[src/rtl/cotm32_pkg.sv]
// cotm32 shared definitions
// UART register map, status bits, FSM states
package cotm32_pkg;

  localparam int XLEN          = 32;
  localparam int UART_MEM_SIZE = 16;
  localparam int UART_AW       = $clog2(UART_MEM_SIZE);

  localparam logic [UART_AW-1:0] UART_DATA   = 'h0;
  localparam logic [UART_AW-1:0] UART_STATUS = 'h4;
  localparam logic [UART_AW-1:0] UART_CTRL   = 'h8;

  localparam int STS_RX_VALID  = 0;
  localparam int STS_TX_READY  = 1;
  localparam int STS_OVERRUN   = 2;
  localparam int STS_FRAME_ERR = 3;

  localparam int CTRL_IRQ_EN   = 0;

  typedef enum logic [1:0] {
    TX_IDLE,
    TX_START,
    TX_DATA,
    TX_STOP
  } uart_tx_state_t;

  typedef enum logic [1:0] {
    RX_IDLE,
    RX_START,
    RX_DATA,
    RX_STOP
  } uart_rx_state_t;

endpackage

[src/rtl/uart_fifo.sv]
// Small synchronous FIFO for received bytes
// Head is visible on o_rdata; DEPTH is a power of two, >= 2
module uart_fifo #(
  parameter int DEPTH = 4,
  parameter int WIDTH = 8
) (
  input  logic             i_clk,
  input  logic             i_rst,
  input  logic             i_push,
  input  logic             i_pop,
  input  logic [WIDTH-1:0] i_wdata,
  output logic [WIDTH-1:0] o_rdata,
  output logic             o_full,
  output logic             o_empty
);

  localparam int AW = $clog2(DEPTH);

  logic [WIDTH-1:0] mem [DEPTH];
  logic [AW:0]      wr_ptr;
  logic [AW:0]      rd_ptr;
  logic             do_push;
  logic             do_pop;

  assign o_empty = (wr_ptr == rd_ptr);
  assign o_full  = (wr_ptr[AW] != rd_ptr[AW]) &&
                   (wr_ptr[AW-1:0] == rd_ptr[AW-1:0]);
  assign do_pop  = i_pop & ~o_empty;
  assign do_push = i_push & (~o_full | i_pop);
  assign o_rdata = mem[rd_ptr[AW-1:0]];

  // Storage write; contents need no reset
  always_ff @(posedge i_clk) begin
    if (do_push) begin
      mem[wr_ptr[AW-1:0]] <= i_wdata;
    end
  end

  // Pointer update, push and pop may coincide
  always_ff @(posedge i_clk) begin
    if (i_rst) begin
      wr_ptr <= '0;
      rd_ptr <= '0;
    end else begin
      if (do_push) wr_ptr <= wr_ptr + 1'b1;
      if (do_pop)  rd_ptr <= rd_ptr + 1'b1;
    end
  end

endmodule

[src/rtl/uart_serial.sv]
// Memory-mapped 8N1 UART with RX FIFO and interrupt
// Full-duplex: TX and RX FSMs run independently
module uart_serial
  import cotm32_pkg::*;
#(
  parameter int CLKS_PER_BIT  = 16,
  parameter int RX_FIFO_DEPTH = 4
) (
  input  logic               i_clk,
  input  logic               i_rst,
  input  logic               i_re,
  input  logic               i_we,
  input  logic [UART_AW-1:0] i_addr,
  input  logic [XLEN-1:0]    i_wdata,
  output logic [XLEN-1:0]    o_rdata,
  output logic               o_meip,
  input  logic               i_rx,
  output logic               o_tx
);

  localparam int CW = $clog2(CLKS_PER_BIT);
  localparam logic [CW-1:0] BIT_END = CW'(CLKS_PER_BIT - 1);
  localparam logic [CW-1:0] MID     = CW'(CLKS_PER_BIT / 2 - 1);

  logic sel_data;
  logic sel_status;
  logic sel_ctrl;

  uart_tx_state_t tx_state, tx_state_d;
  logic [CW-1:0]  tx_cnt, tx_cnt_d;
  logic [2:0]     tx_bit, tx_bit_d;
  logic [7:0]     tx_shift, tx_shift_d;
  logic           tx_line_d;
  logic           tx_ready;
  logic           tx_load;

  uart_rx_state_t rx_state, rx_state_d;
  logic [CW-1:0]  rx_cnt, rx_cnt_d;
  logic [2:0]     rx_bit, rx_bit_d;
  logic [7:0]     rx_shift, rx_shift_d;
  logic           rx_s1;
  logic           rx_s2;
  logic           rx_prev;
  logic           rx_done;
  logic           rx_ferr;

  logic           rx_overrun;
  logic           rx_frame_err;
  logic           rx_irq_en;
  logic           rx_valid;
  logic           rx_pop;
  logic           ovr_set;

  logic [7:0]     fifo_head;
  logic           fifo_full;
  logic           fifo_empty;
  logic           unused_wdata;

  assign unused_wdata = ^i_wdata[XLEN-1:8];

  assign sel_data   = (i_addr == UART_DATA);
  assign sel_status = (i_addr == UART_STATUS);
  assign sel_ctrl   = (i_addr == UART_CTRL);

  assign tx_ready = (tx_state == TX_IDLE);
  assign tx_load  = i_we & sel_data & tx_ready;

  assign rx_valid = ~fifo_empty;
  assign rx_pop   = i_re & sel_data;
  assign ovr_set  = rx_done & fifo_full & ~rx_pop;
  assign o_meip   = rx_irq_en & rx_valid;

  // TX state register; line is registered to stay glitch-free
  always_ff @(posedge i_clk) begin
    if (i_rst) begin
      tx_state <= TX_IDLE;
      tx_cnt   <= '0;
      tx_bit   <= '0;
      tx_shift <= '0;
      o_tx     <= 1'b1;
    end else begin
      tx_state <= tx_state_d;
      tx_cnt   <= tx_cnt_d;
      tx_bit   <= tx_bit_d;
      tx_shift <= tx_shift_d;
      o_tx     <= tx_line_d;
    end
  end

  // TX next state: start, 8 data LSB first, stop
  always_comb begin
    tx_state_d = tx_state;
    tx_cnt_d   = tx_cnt + CW'(1);
    tx_bit_d   = tx_bit;
    tx_shift_d = tx_shift;
    unique case (tx_state)
      TX_IDLE: begin
        tx_cnt_d = '0;
        if (tx_load) begin
          tx_state_d = TX_START;
          tx_shift_d = i_wdata[7:0];
        end
      end
      TX_START: begin
        if (tx_cnt == BIT_END) begin
          tx_state_d = TX_DATA;
          tx_cnt_d   = '0;
          tx_bit_d   = '0;
        end
      end
      TX_DATA: begin
        if (tx_cnt == BIT_END) begin
          tx_cnt_d   = '0;
          tx_shift_d = {1'b0, tx_shift[7:1]};
          tx_bit_d   = tx_bit + 3'd1;
          if (tx_bit == 3'd7) tx_state_d = TX_STOP;
        end
      end
      TX_STOP: begin
        if (tx_cnt == BIT_END) begin
          tx_state_d = TX_IDLE;
          tx_cnt_d   = '0;
        end
      end
      default: begin
        tx_state_d = TX_IDLE;
        tx_cnt_d   = '0;
      end
    endcase
    tx_line_d = 1'b1;
    if (tx_state_d == TX_START) tx_line_d = 1'b0;
    if (tx_state_d == TX_DATA)  tx_line_d = tx_shift_d[0];
  end

  // RX synchronizer, edge history and FSM state
  always_ff @(posedge i_clk) begin
    if (i_rst) begin
      rx_s1    <= 1'b1;
      rx_s2    <= 1'b1;
      rx_prev  <= 1'b1;
      rx_state <= RX_IDLE;
      rx_cnt   <= '0;
      rx_bit   <= '0;
      rx_shift <= '0;
    end else begin
      rx_s1    <= i_rx;
      rx_s2    <= rx_s1;
      rx_prev  <= rx_s2;
      rx_state <= rx_state_d;
      rx_cnt   <= rx_cnt_d;
      rx_bit   <= rx_bit_d;
      rx_shift <= rx_shift_d;
    end
  end

  // RX next state: mid-bit sampling after a falling edge
  always_comb begin
    rx_state_d = rx_state;
    rx_cnt_d   = rx_cnt + CW'(1);
    rx_bit_d   = rx_bit;
    rx_shift_d = rx_shift;
    rx_done    = 1'b0;
    rx_ferr    = 1'b0;
    unique case (rx_state)
      RX_IDLE: begin
        rx_cnt_d = '0;
        if (rx_prev & ~rx_s2) rx_state_d = RX_START;
      end
      RX_START: begin
        if (rx_cnt == MID) begin
          rx_cnt_d   = '0;
          rx_bit_d   = '0;
          rx_state_d = rx_s2 ? RX_IDLE : RX_DATA;
        end
      end
      RX_DATA: begin
        if (rx_cnt == BIT_END) begin
          rx_cnt_d   = '0;
          rx_shift_d = {rx_s2, rx_shift[7:1]};
          rx_bit_d   = rx_bit + 3'd1;
          if (rx_bit == 3'd7) rx_state_d = RX_STOP;
        end
      end
      RX_STOP: begin
        if (rx_cnt == BIT_END) begin
          rx_cnt_d   = '0;
          rx_state_d = RX_IDLE;
          rx_done    = rx_s2;
          rx_ferr    = ~rx_s2;
        end
      end
      default: begin
        rx_state_d = RX_IDLE;
        rx_cnt_d   = '0;
      end
    endcase
  end

  uart_fifo #(
    .DEPTH (RX_FIFO_DEPTH),
    .WIDTH (8)
  ) u_rx_fifo (
    .i_clk   (i_clk),
    .i_rst   (i_rst),
    .i_push  (rx_done),
    .i_pop   (rx_pop),
    .i_wdata (rx_shift),
    .o_rdata (fifo_head),
    .o_full  (fifo_full),
    .o_empty (fifo_empty)
  );

  // Sticky error flags and interrupt enable; a new error beats a clear
  always_ff @(posedge i_clk) begin
    if (i_rst) begin
      rx_overrun   <= 1'b0;
      rx_frame_err <= 1'b0;
      rx_irq_en    <= 1'b0;
    end else begin
      if (i_we & sel_status) begin
        rx_overrun   <= 1'b0;
        rx_frame_err <= 1'b0;
      end
      if (ovr_set) rx_overrun   <= 1'b1;
      if (rx_ferr) rx_frame_err <= 1'b1;
      if (i_we & sel_ctrl) rx_irq_en <= i_wdata[CTRL_IRQ_EN];
    end
  end

  // Combinational read mux
  always_comb begin
    o_rdata = '0;
    unique case (1'b1)
      sel_data: begin
        if (rx_valid) o_rdata[7:0] = fifo_head;
      end
      sel_status: begin
        o_rdata[STS_RX_VALID]  = rx_valid;
        o_rdata[STS_TX_READY]  = tx_ready;
        o_rdata[STS_OVERRUN]   = rx_overrun;
        o_rdata[STS_FRAME_ERR] = rx_frame_err;
      end
      sel_ctrl: begin
        o_rdata[CTRL_IRQ_EN] = rx_irq_en;
      end
      default: o_rdata = '0;
    endcase
  end

endmodule

[config.mk]
export PLATFORM = ihp-sg13g2
export DESIGN_NAME = uart_serial
export DESIGN_NICKNAME = d
export VERILOG_FILES = /design/src/rtl/cotm32_pkg.sv /design/src/rtl/uart_fifo.sv /design/src/rtl/uart_serial.sv
export SDC_FILE = /design/constraint.sdc
export NUM_CORES = 1
export LEC_CHECK = 0
export ABC_CLOCK_PERIOD_IN_PS = 4600
export BUFFER_PORTS_ARGS = -buffer_cell sg13g2_buf_4
export CAP_MARGIN = 20
export CORE_MARGIN = 24
export CORE_UTILIZATION = 40
export CTS_BUF_LIST = sg13g2_buf_8
export DETAILED_ROUTE_END_ITERATION = 10
export GPL_ROUTABILITY_DRIVEN = 0
export PLACE_DENSITY = 0.61
export SETUP_SLACK_MARGIN = 0.3
export SLEW_MARGIN = 0
export SYNTH_ARGS = -nofsm -noshare
export SYNTH_HDL_FRONTEND = slang
export SYNTH_SLANG_ARGS = --single-unit
[constraint.sdc]
create_clock -name i_clk -period 4.6 [get_ports i_clk]
set_input_delay 1.15 -clock i_clk [delete_from_list [all_inputs] [get_ports i_clk]]
set_output_delay 1.15 -clock i_clk [all_outputs]
set_load 0.01 [all_outputs]
### Word-level counts from Yosys, hierarchy flattened

Memory sizes are Yosys's and may differ from the RTL's. A register that Yosys moved wholly into a read port is not among the register bits.
Cells that the tools add are included.

* $add $sub $neg: 6
* multipliers: 0
* div/mod/pow operators: 0
* order comparisons: 0
* equality and inequality tests: 26
* shift operators: 0
* multiplexer cells: 44
* bitwise operators: 16
* reductions and logical operators: 16

Operators with widths (number)
* 2-bit two-way mux: 13
* 8-bit two-way mux: 3
* 3-bit case mux with 2 select lines: 3
* 4-bit two-way mux: 4
* 2-bit case mux with 4 select lines: 2
* 8-bit case mux with 2 select lines: 1
* 2-bit inequality test, second input constant: 7
* 3-bit by 1-bit adder with 3-bit output, second input constant: 4
* 4-bit == test, second input constant: 3
* 3-bit two-way mux: 4
* 4-bit case mux with 3 select lines: 1
* 1-bit AND: 11
* 1-bit two-way mux: 11
* 2-bit == test, second input constant: 5
* 2-bit nonzero test: 5
* 3-bit AND reduction: 3
* 4-bit by 1-bit adder with 4-bit output, second input constant: 2
* 4-bit by 3-bit == test with 1-bit output, second input constant: 2
* 4-bit case mux with 2 select lines: 1
* 2-bit by 1-bit == test with 1-bit output, second input constant: 3
* 3-bit == test, second input constant: 2
* 5-bit AND reduction: 1
* 2-bit logical NOT: 2
* 4-bit logical NOT: 1
* other kinds (11): 14

* register bits after elaboration: 47
* latch bits: 0
* bits in writable memories: 32
* memory bits (read-only): 0
* input bits: 41
* output and inout port bits: 34
* word-level logic and storage cells: 127
* memories: 1

Memories
* u_rx_fifo.mem: words 4, width 8, rd ports 1, clocked after memory_dff 1, write ports 1, line uart_fifo.sv:19 `logic [WIDTH-1:0] mem [DEPTH];`

### Logic depth before layout (Yosys ltp)

* word-level depth: 8
* depth in mapped cells: 8
* depth with buffers taken out: 6

### By module

Synthesis repeated with hierarchy kept, for this count alone.

* cell total of the unflattened synthesis: 380
* area total of the unflattened synthesis: 7340.5 sq um

Modules (own cells, without submodules)
* uart_serial: times used 1, cells each 256, area each 4016.6 sq um, sequential area each 2008.5 sq um
* uart_fifo: times used 1, cells each 124, area each 3324.0 sq um, sequential area each 1959.6 sq um

### Worst setup path before layout

Ideal clock, no wire load.

* kind: input -> output
* start point: input i_addr[0]
* end point: output o_rdata[1]
* arrival: 1.807 ns
* required time: 3.450 ns
* slack: 1.643 ns
* stages on the path: 5
* path buffers: 0
* path through: nor3_1 > nand2_1 > nor2_1 > a22oi_1 > inv_1

* cells in the longest elaborated chain, start to end: 2
* elaborated cells on any way between the ends: 3
* classes of those cells: eq/ne: 1; mux: 1; reduce/logical: 1

RTL lines
* start: declaration: line uart_serial.sv:13 `input logic [UART_AW-1:0] i_addr,`
* 4-bit by 3-bit == test with 1-bit output / 4-bit logical NOT (equally long branches): line uart_serial.sv:62, uart_serial.sv:61
* 3-bit case mux with 2 select lines (*): line uart_serial.sv:233 `unique case (1'b1)`
* end: declaration: line uart_serial.sv:15 `output logic [XLEN-1:0] o_rdata,`

Every way passes the cells marked *; elsewhere a longest branch is shown, timed or not.

### Worst setup path in the final report

* start point: input i_addr[0]
* end point: output o_rdata[2]

The elaborated chain is that of the path after synthesis.

==> PnR_summary.wiki <==
{| class="wikitable"
! Metric !! Value
|-
| Per-instance average area after synthesis || 19.0 sq um
|-
| DR vias/cell || 5.20
|-
| Post-CTS Setup Inserts || 0
|-
| # diodes || 0
|-
| Worst min path class || flop to flop
|-
| Number of antenna violations at the first check in global routing || 0
|-
| Sum Neg Setup Slack || 0 ns
|-
| Launching element of the worst setup path || i_addr[0]
|-
| Kind of capture point of the worst setup path || output pin
|-
| Worst clock skew || 0.00900 ns
|-
| Sequential area share after synthesis || 55.2%
|-
| Synthesized-area fraction occupied by and/or/nand/nor cells || 14.6%
|-
| Share of post-route cells with drive strength above 1 || 9.02%
|-
| Die area || 33100 sq um
|-
| Area fraction in compound gates after synthesis || 7.54%
|-
| Top area cells in the synthesized netlist || dfrbpq_1 (55%), mux2_1 (8.6%), mux4_1 (4.2%), nand2_1 (3.9%), buf_1 (3.5%)
|-
| Leading area contributor after synthesis || dfrbpq_1
|-
| Die extent in x || 182 microns
|-
| Area growth, synth to finish || 18.8%
|-
| Drt total wl || 11400 microns
|-
| Worst Hold Margin || 0.283 ns
|-
| Final min period || 3.34 ns
|-
| Number of max-fanout violations in the final report || 1
|-
| Area inside the core boundary || 17200 sq um
|-
| H-tree levels || 4
|-
| Total clock buffers created by CTS || 17
|-
| Worst R2R Path Depth || 6
|-
| RSZ-0062 raised after global routing || false
|-
| Portion of netlist area occupied by mux cells || 12.8%
|-
| Worst setup timing slack at the placement stage || 1.23 ns
|-
| Worst endpoint data arrival time || 2.19 ns
|-
| Clock transition at the registers of the reported paths || 0.03 ns
|-
| Startpoint of the most critical register-to-register path || rx_cnt[0]
|-
| Maximum fanout along the worst path || 7
|-
| Worst slew margin || 76.5%
|-
| Site row count || 34
|-
| Cell with the most instances after synthesis || dfrbpq_1
|-
| Leakage power || 580 nW
|-
| I/O pin count || 75
|-
| Worst vdd rail ir drop || 1100 uV
|-
| Number of failing hold endpoints at the final stage || 0
|-
| Total number of vias || 2653
|-
| Number of warnings reported in the yosys synthesis log || 1
|-
| Aggregate global routing overflow || 0
|-
| Max Cap Viol || 0
|-
| Distinct cell type count after synthesis || 32
|-
| CTS Root Buffer Type || buf_8
|-
| Most numerous cell types in the synthesized netlist || dfrbpq_1 (81), nand2_1 (39), buf_1 (35), mux2_1 (34), nor2_1 (29)
|-
| DR DRC count || 0
|-
| Total of flip-flops plus latches after synthesis || 81
|-
| Xor and xnor fraction of the mapped netlist area || 3.43%
|-
| Area of the mapped netlist || 7190 sq um
|-
| Setup-violating endpoint count in the final report || 0
|-
| Hold-critical path depth || 1
|-
| Port bufs || 26
|-
| Combinational family with the most area after synthesis || simple AND/OR/NAND/NOR gates
|-
| Worst Tran Pin Value || 0.590 ns
|-
| Maximum achievable frequency || 299 MHz
|-
| Worst setup path class || primary input to output pin
|-
| Kind of start point of the critical path || primary input
|-
| Power Density || 172 nW/um^2
|-
| Crit share post-route || 72.6%
|-
| Number of placed instances, taps included || 478
|-
| Final Slew Violations || 0
|-
| Area share of the largest cell type after synthesis || 55.2%
|-
| Gr usage total || 4.92%
|-
| Worst reg2reg path endpoint || u_rx_fifo.mem[3][5]
|-
| Final Instance Count excl. Fillers || 510
|-
| Number of search-and-repair iterations in the first detailed-routing pass || 4
|-
| Vias in the first global route || 2914
|-
| Iteration-0 DRC count of the detailed router || 101
|-
| Post_cts resized || 0
|-
| Startpoint of the worst hold path || rx_s1
|-
| Violated checks || fanout limit
|-
| Clock tree buffer depth || 2
|-
| Post-layout worst setup margin || 1.26 ns
|-
| Post-DRT Antenna Nets || 0
|-
| R2R Setup Slk || 2.87 ns
|-
| Total of hold buffers inserted after clock tree synthesis || 0
|-
| Total power after layout || 1.47 mW
|-
| CTS tree || done
|-
| Maximum number of pins on one net before global-route repair || 17
|-
| CTS sink count || 81
|-
| Mapped Cells || 378
|-
| DP Wirelength || 8570 microns
|-
| Starting density of the core || 41.8%
|-
| Worst Hold Path EP || rx_s2
|-
| Nets || 538
|-
| Die extent in y || 182 microns
|-
| Result of the run || finished with violations
|-
| Routed wirelength normalized by instance count || 22.4 microns
|-
| Post-synth top flop || dfrbpq_1
|-
| CP Data Required Time || 3.45 ns
|-
| Wire length of the first global-routing pass || 18600 microns
|-
| Worst skew pair latency || 0.23 ns
|-
| Number of well taps || 0
|}
-- critical path, stage by stage --
cell and delay, ns:
buf_4 0.06, nor3_1 0.23, nand2_1 0.10, nor2_1 0.13, buf_1 0.23, a22oi_1 0.13
inv_1 0.06, buf_4 0.10
-- kinds of logic after synthesis --
group                     Yosys count
AOI/OAI and AO/OA                  54
buffers and inverters              59
DFF                                81
and+or+nand+nor                   123
xor gates and xnor gates           17
muxes                              42
other                               2
-- sequential cells by signal (all words and copies together) (netlist names), 3 cells and up, named ones only --
signal / cells
tx_bit: 3
u_rx_fifo.wr_ptr: 3
rx_shift: 8
u_rx_fifo.rd_ptr: 3
rx_bit: 3
tx_cnt: 4
u_rx_fifo.mem: 32
rx_cnt: 4
tx_shift: 8
-- layout by cell type (no fill, tap or decap) --
master    instances
dfrbpq_1         81
o21ai_1          13
xor2_1           12
nor2b_1           3
a21oi_1          20
mux2_1           34
or2_1             3
and4_1            1
tielo            24
nand2_1          39
and2_1            8
and3_1            3
xnor2_1           5
nand3_1           6
nor4_1            2
buf_4            26
nand4_1           8
a22oi_1          17
nor2_2            1
tiehi            81
or4_1             1
nor3_1           11
a21oi_2           1
buf_8            17
nor2_1           29
nand3b_1          3
mux4_1            8
a221oi_1          3
nor3_2            1
inv_1            31
buf_1            14
nand2b_1          4
-- power breakdown --
part	total (mW)	internal, mW	switching [mW]
logic	0.0392	0.0131	0.0261
registers	0.960	0.957	0.00290
clock network	0.466	0.279	0.187
-- metal layers --
layer | GRT usage (%) | vias to the layer above | wire, microns
Metal1 | - | 1498 | -
Metal4 | 0 | 0 | 26
Metal5 | 0 | - | 0
Metal2 | 11.8 | 1139 | 6110
Metal3 | 8.28 | 16 | 5300
-- final cells by class --
| type | instances | area [sq um] |
|---|---|---|
| Clock inverter | 15 | 81.6 |
| Multi-Input combinational cell | 236 | 2760 |
| Tie cell | 105 | 762 |
| Timing Repair Buffer | 40 | 479 |
| Clock buffer | 17 | 401 |
| Inverter | 16 | 87.1 |
| Sequential cell | 81 | 3970 |
| Fill cell | 977 | 8670 |
-- per-stage QoR --
stage / cell area, sq um / utilization, %
after CTS: 8540 / 49.6
after global placement: 8060 / 46.8
final: 8540 / 49.6
after floorplan: 7940 / -
after detailed placement: 8060 / 46.8
after global routing: 8540 / 49.6
-- how the worst max path moves through the flow --
stage                     slack, ns  cells past startpoint         end
final                          1.26                      8  o_rdata[2]
after CTS                      1.23                      8  o_rdata[2]
after global placement         1.22                      8  o_rdata[2]
after detailed placement       1.23                      8  o_rdata[2]
after floorplan                1.64                      5  o_rdata[1]
after global routing           1.09                      8  o_rdata[2]
Power figures use the tool's default switching activity.
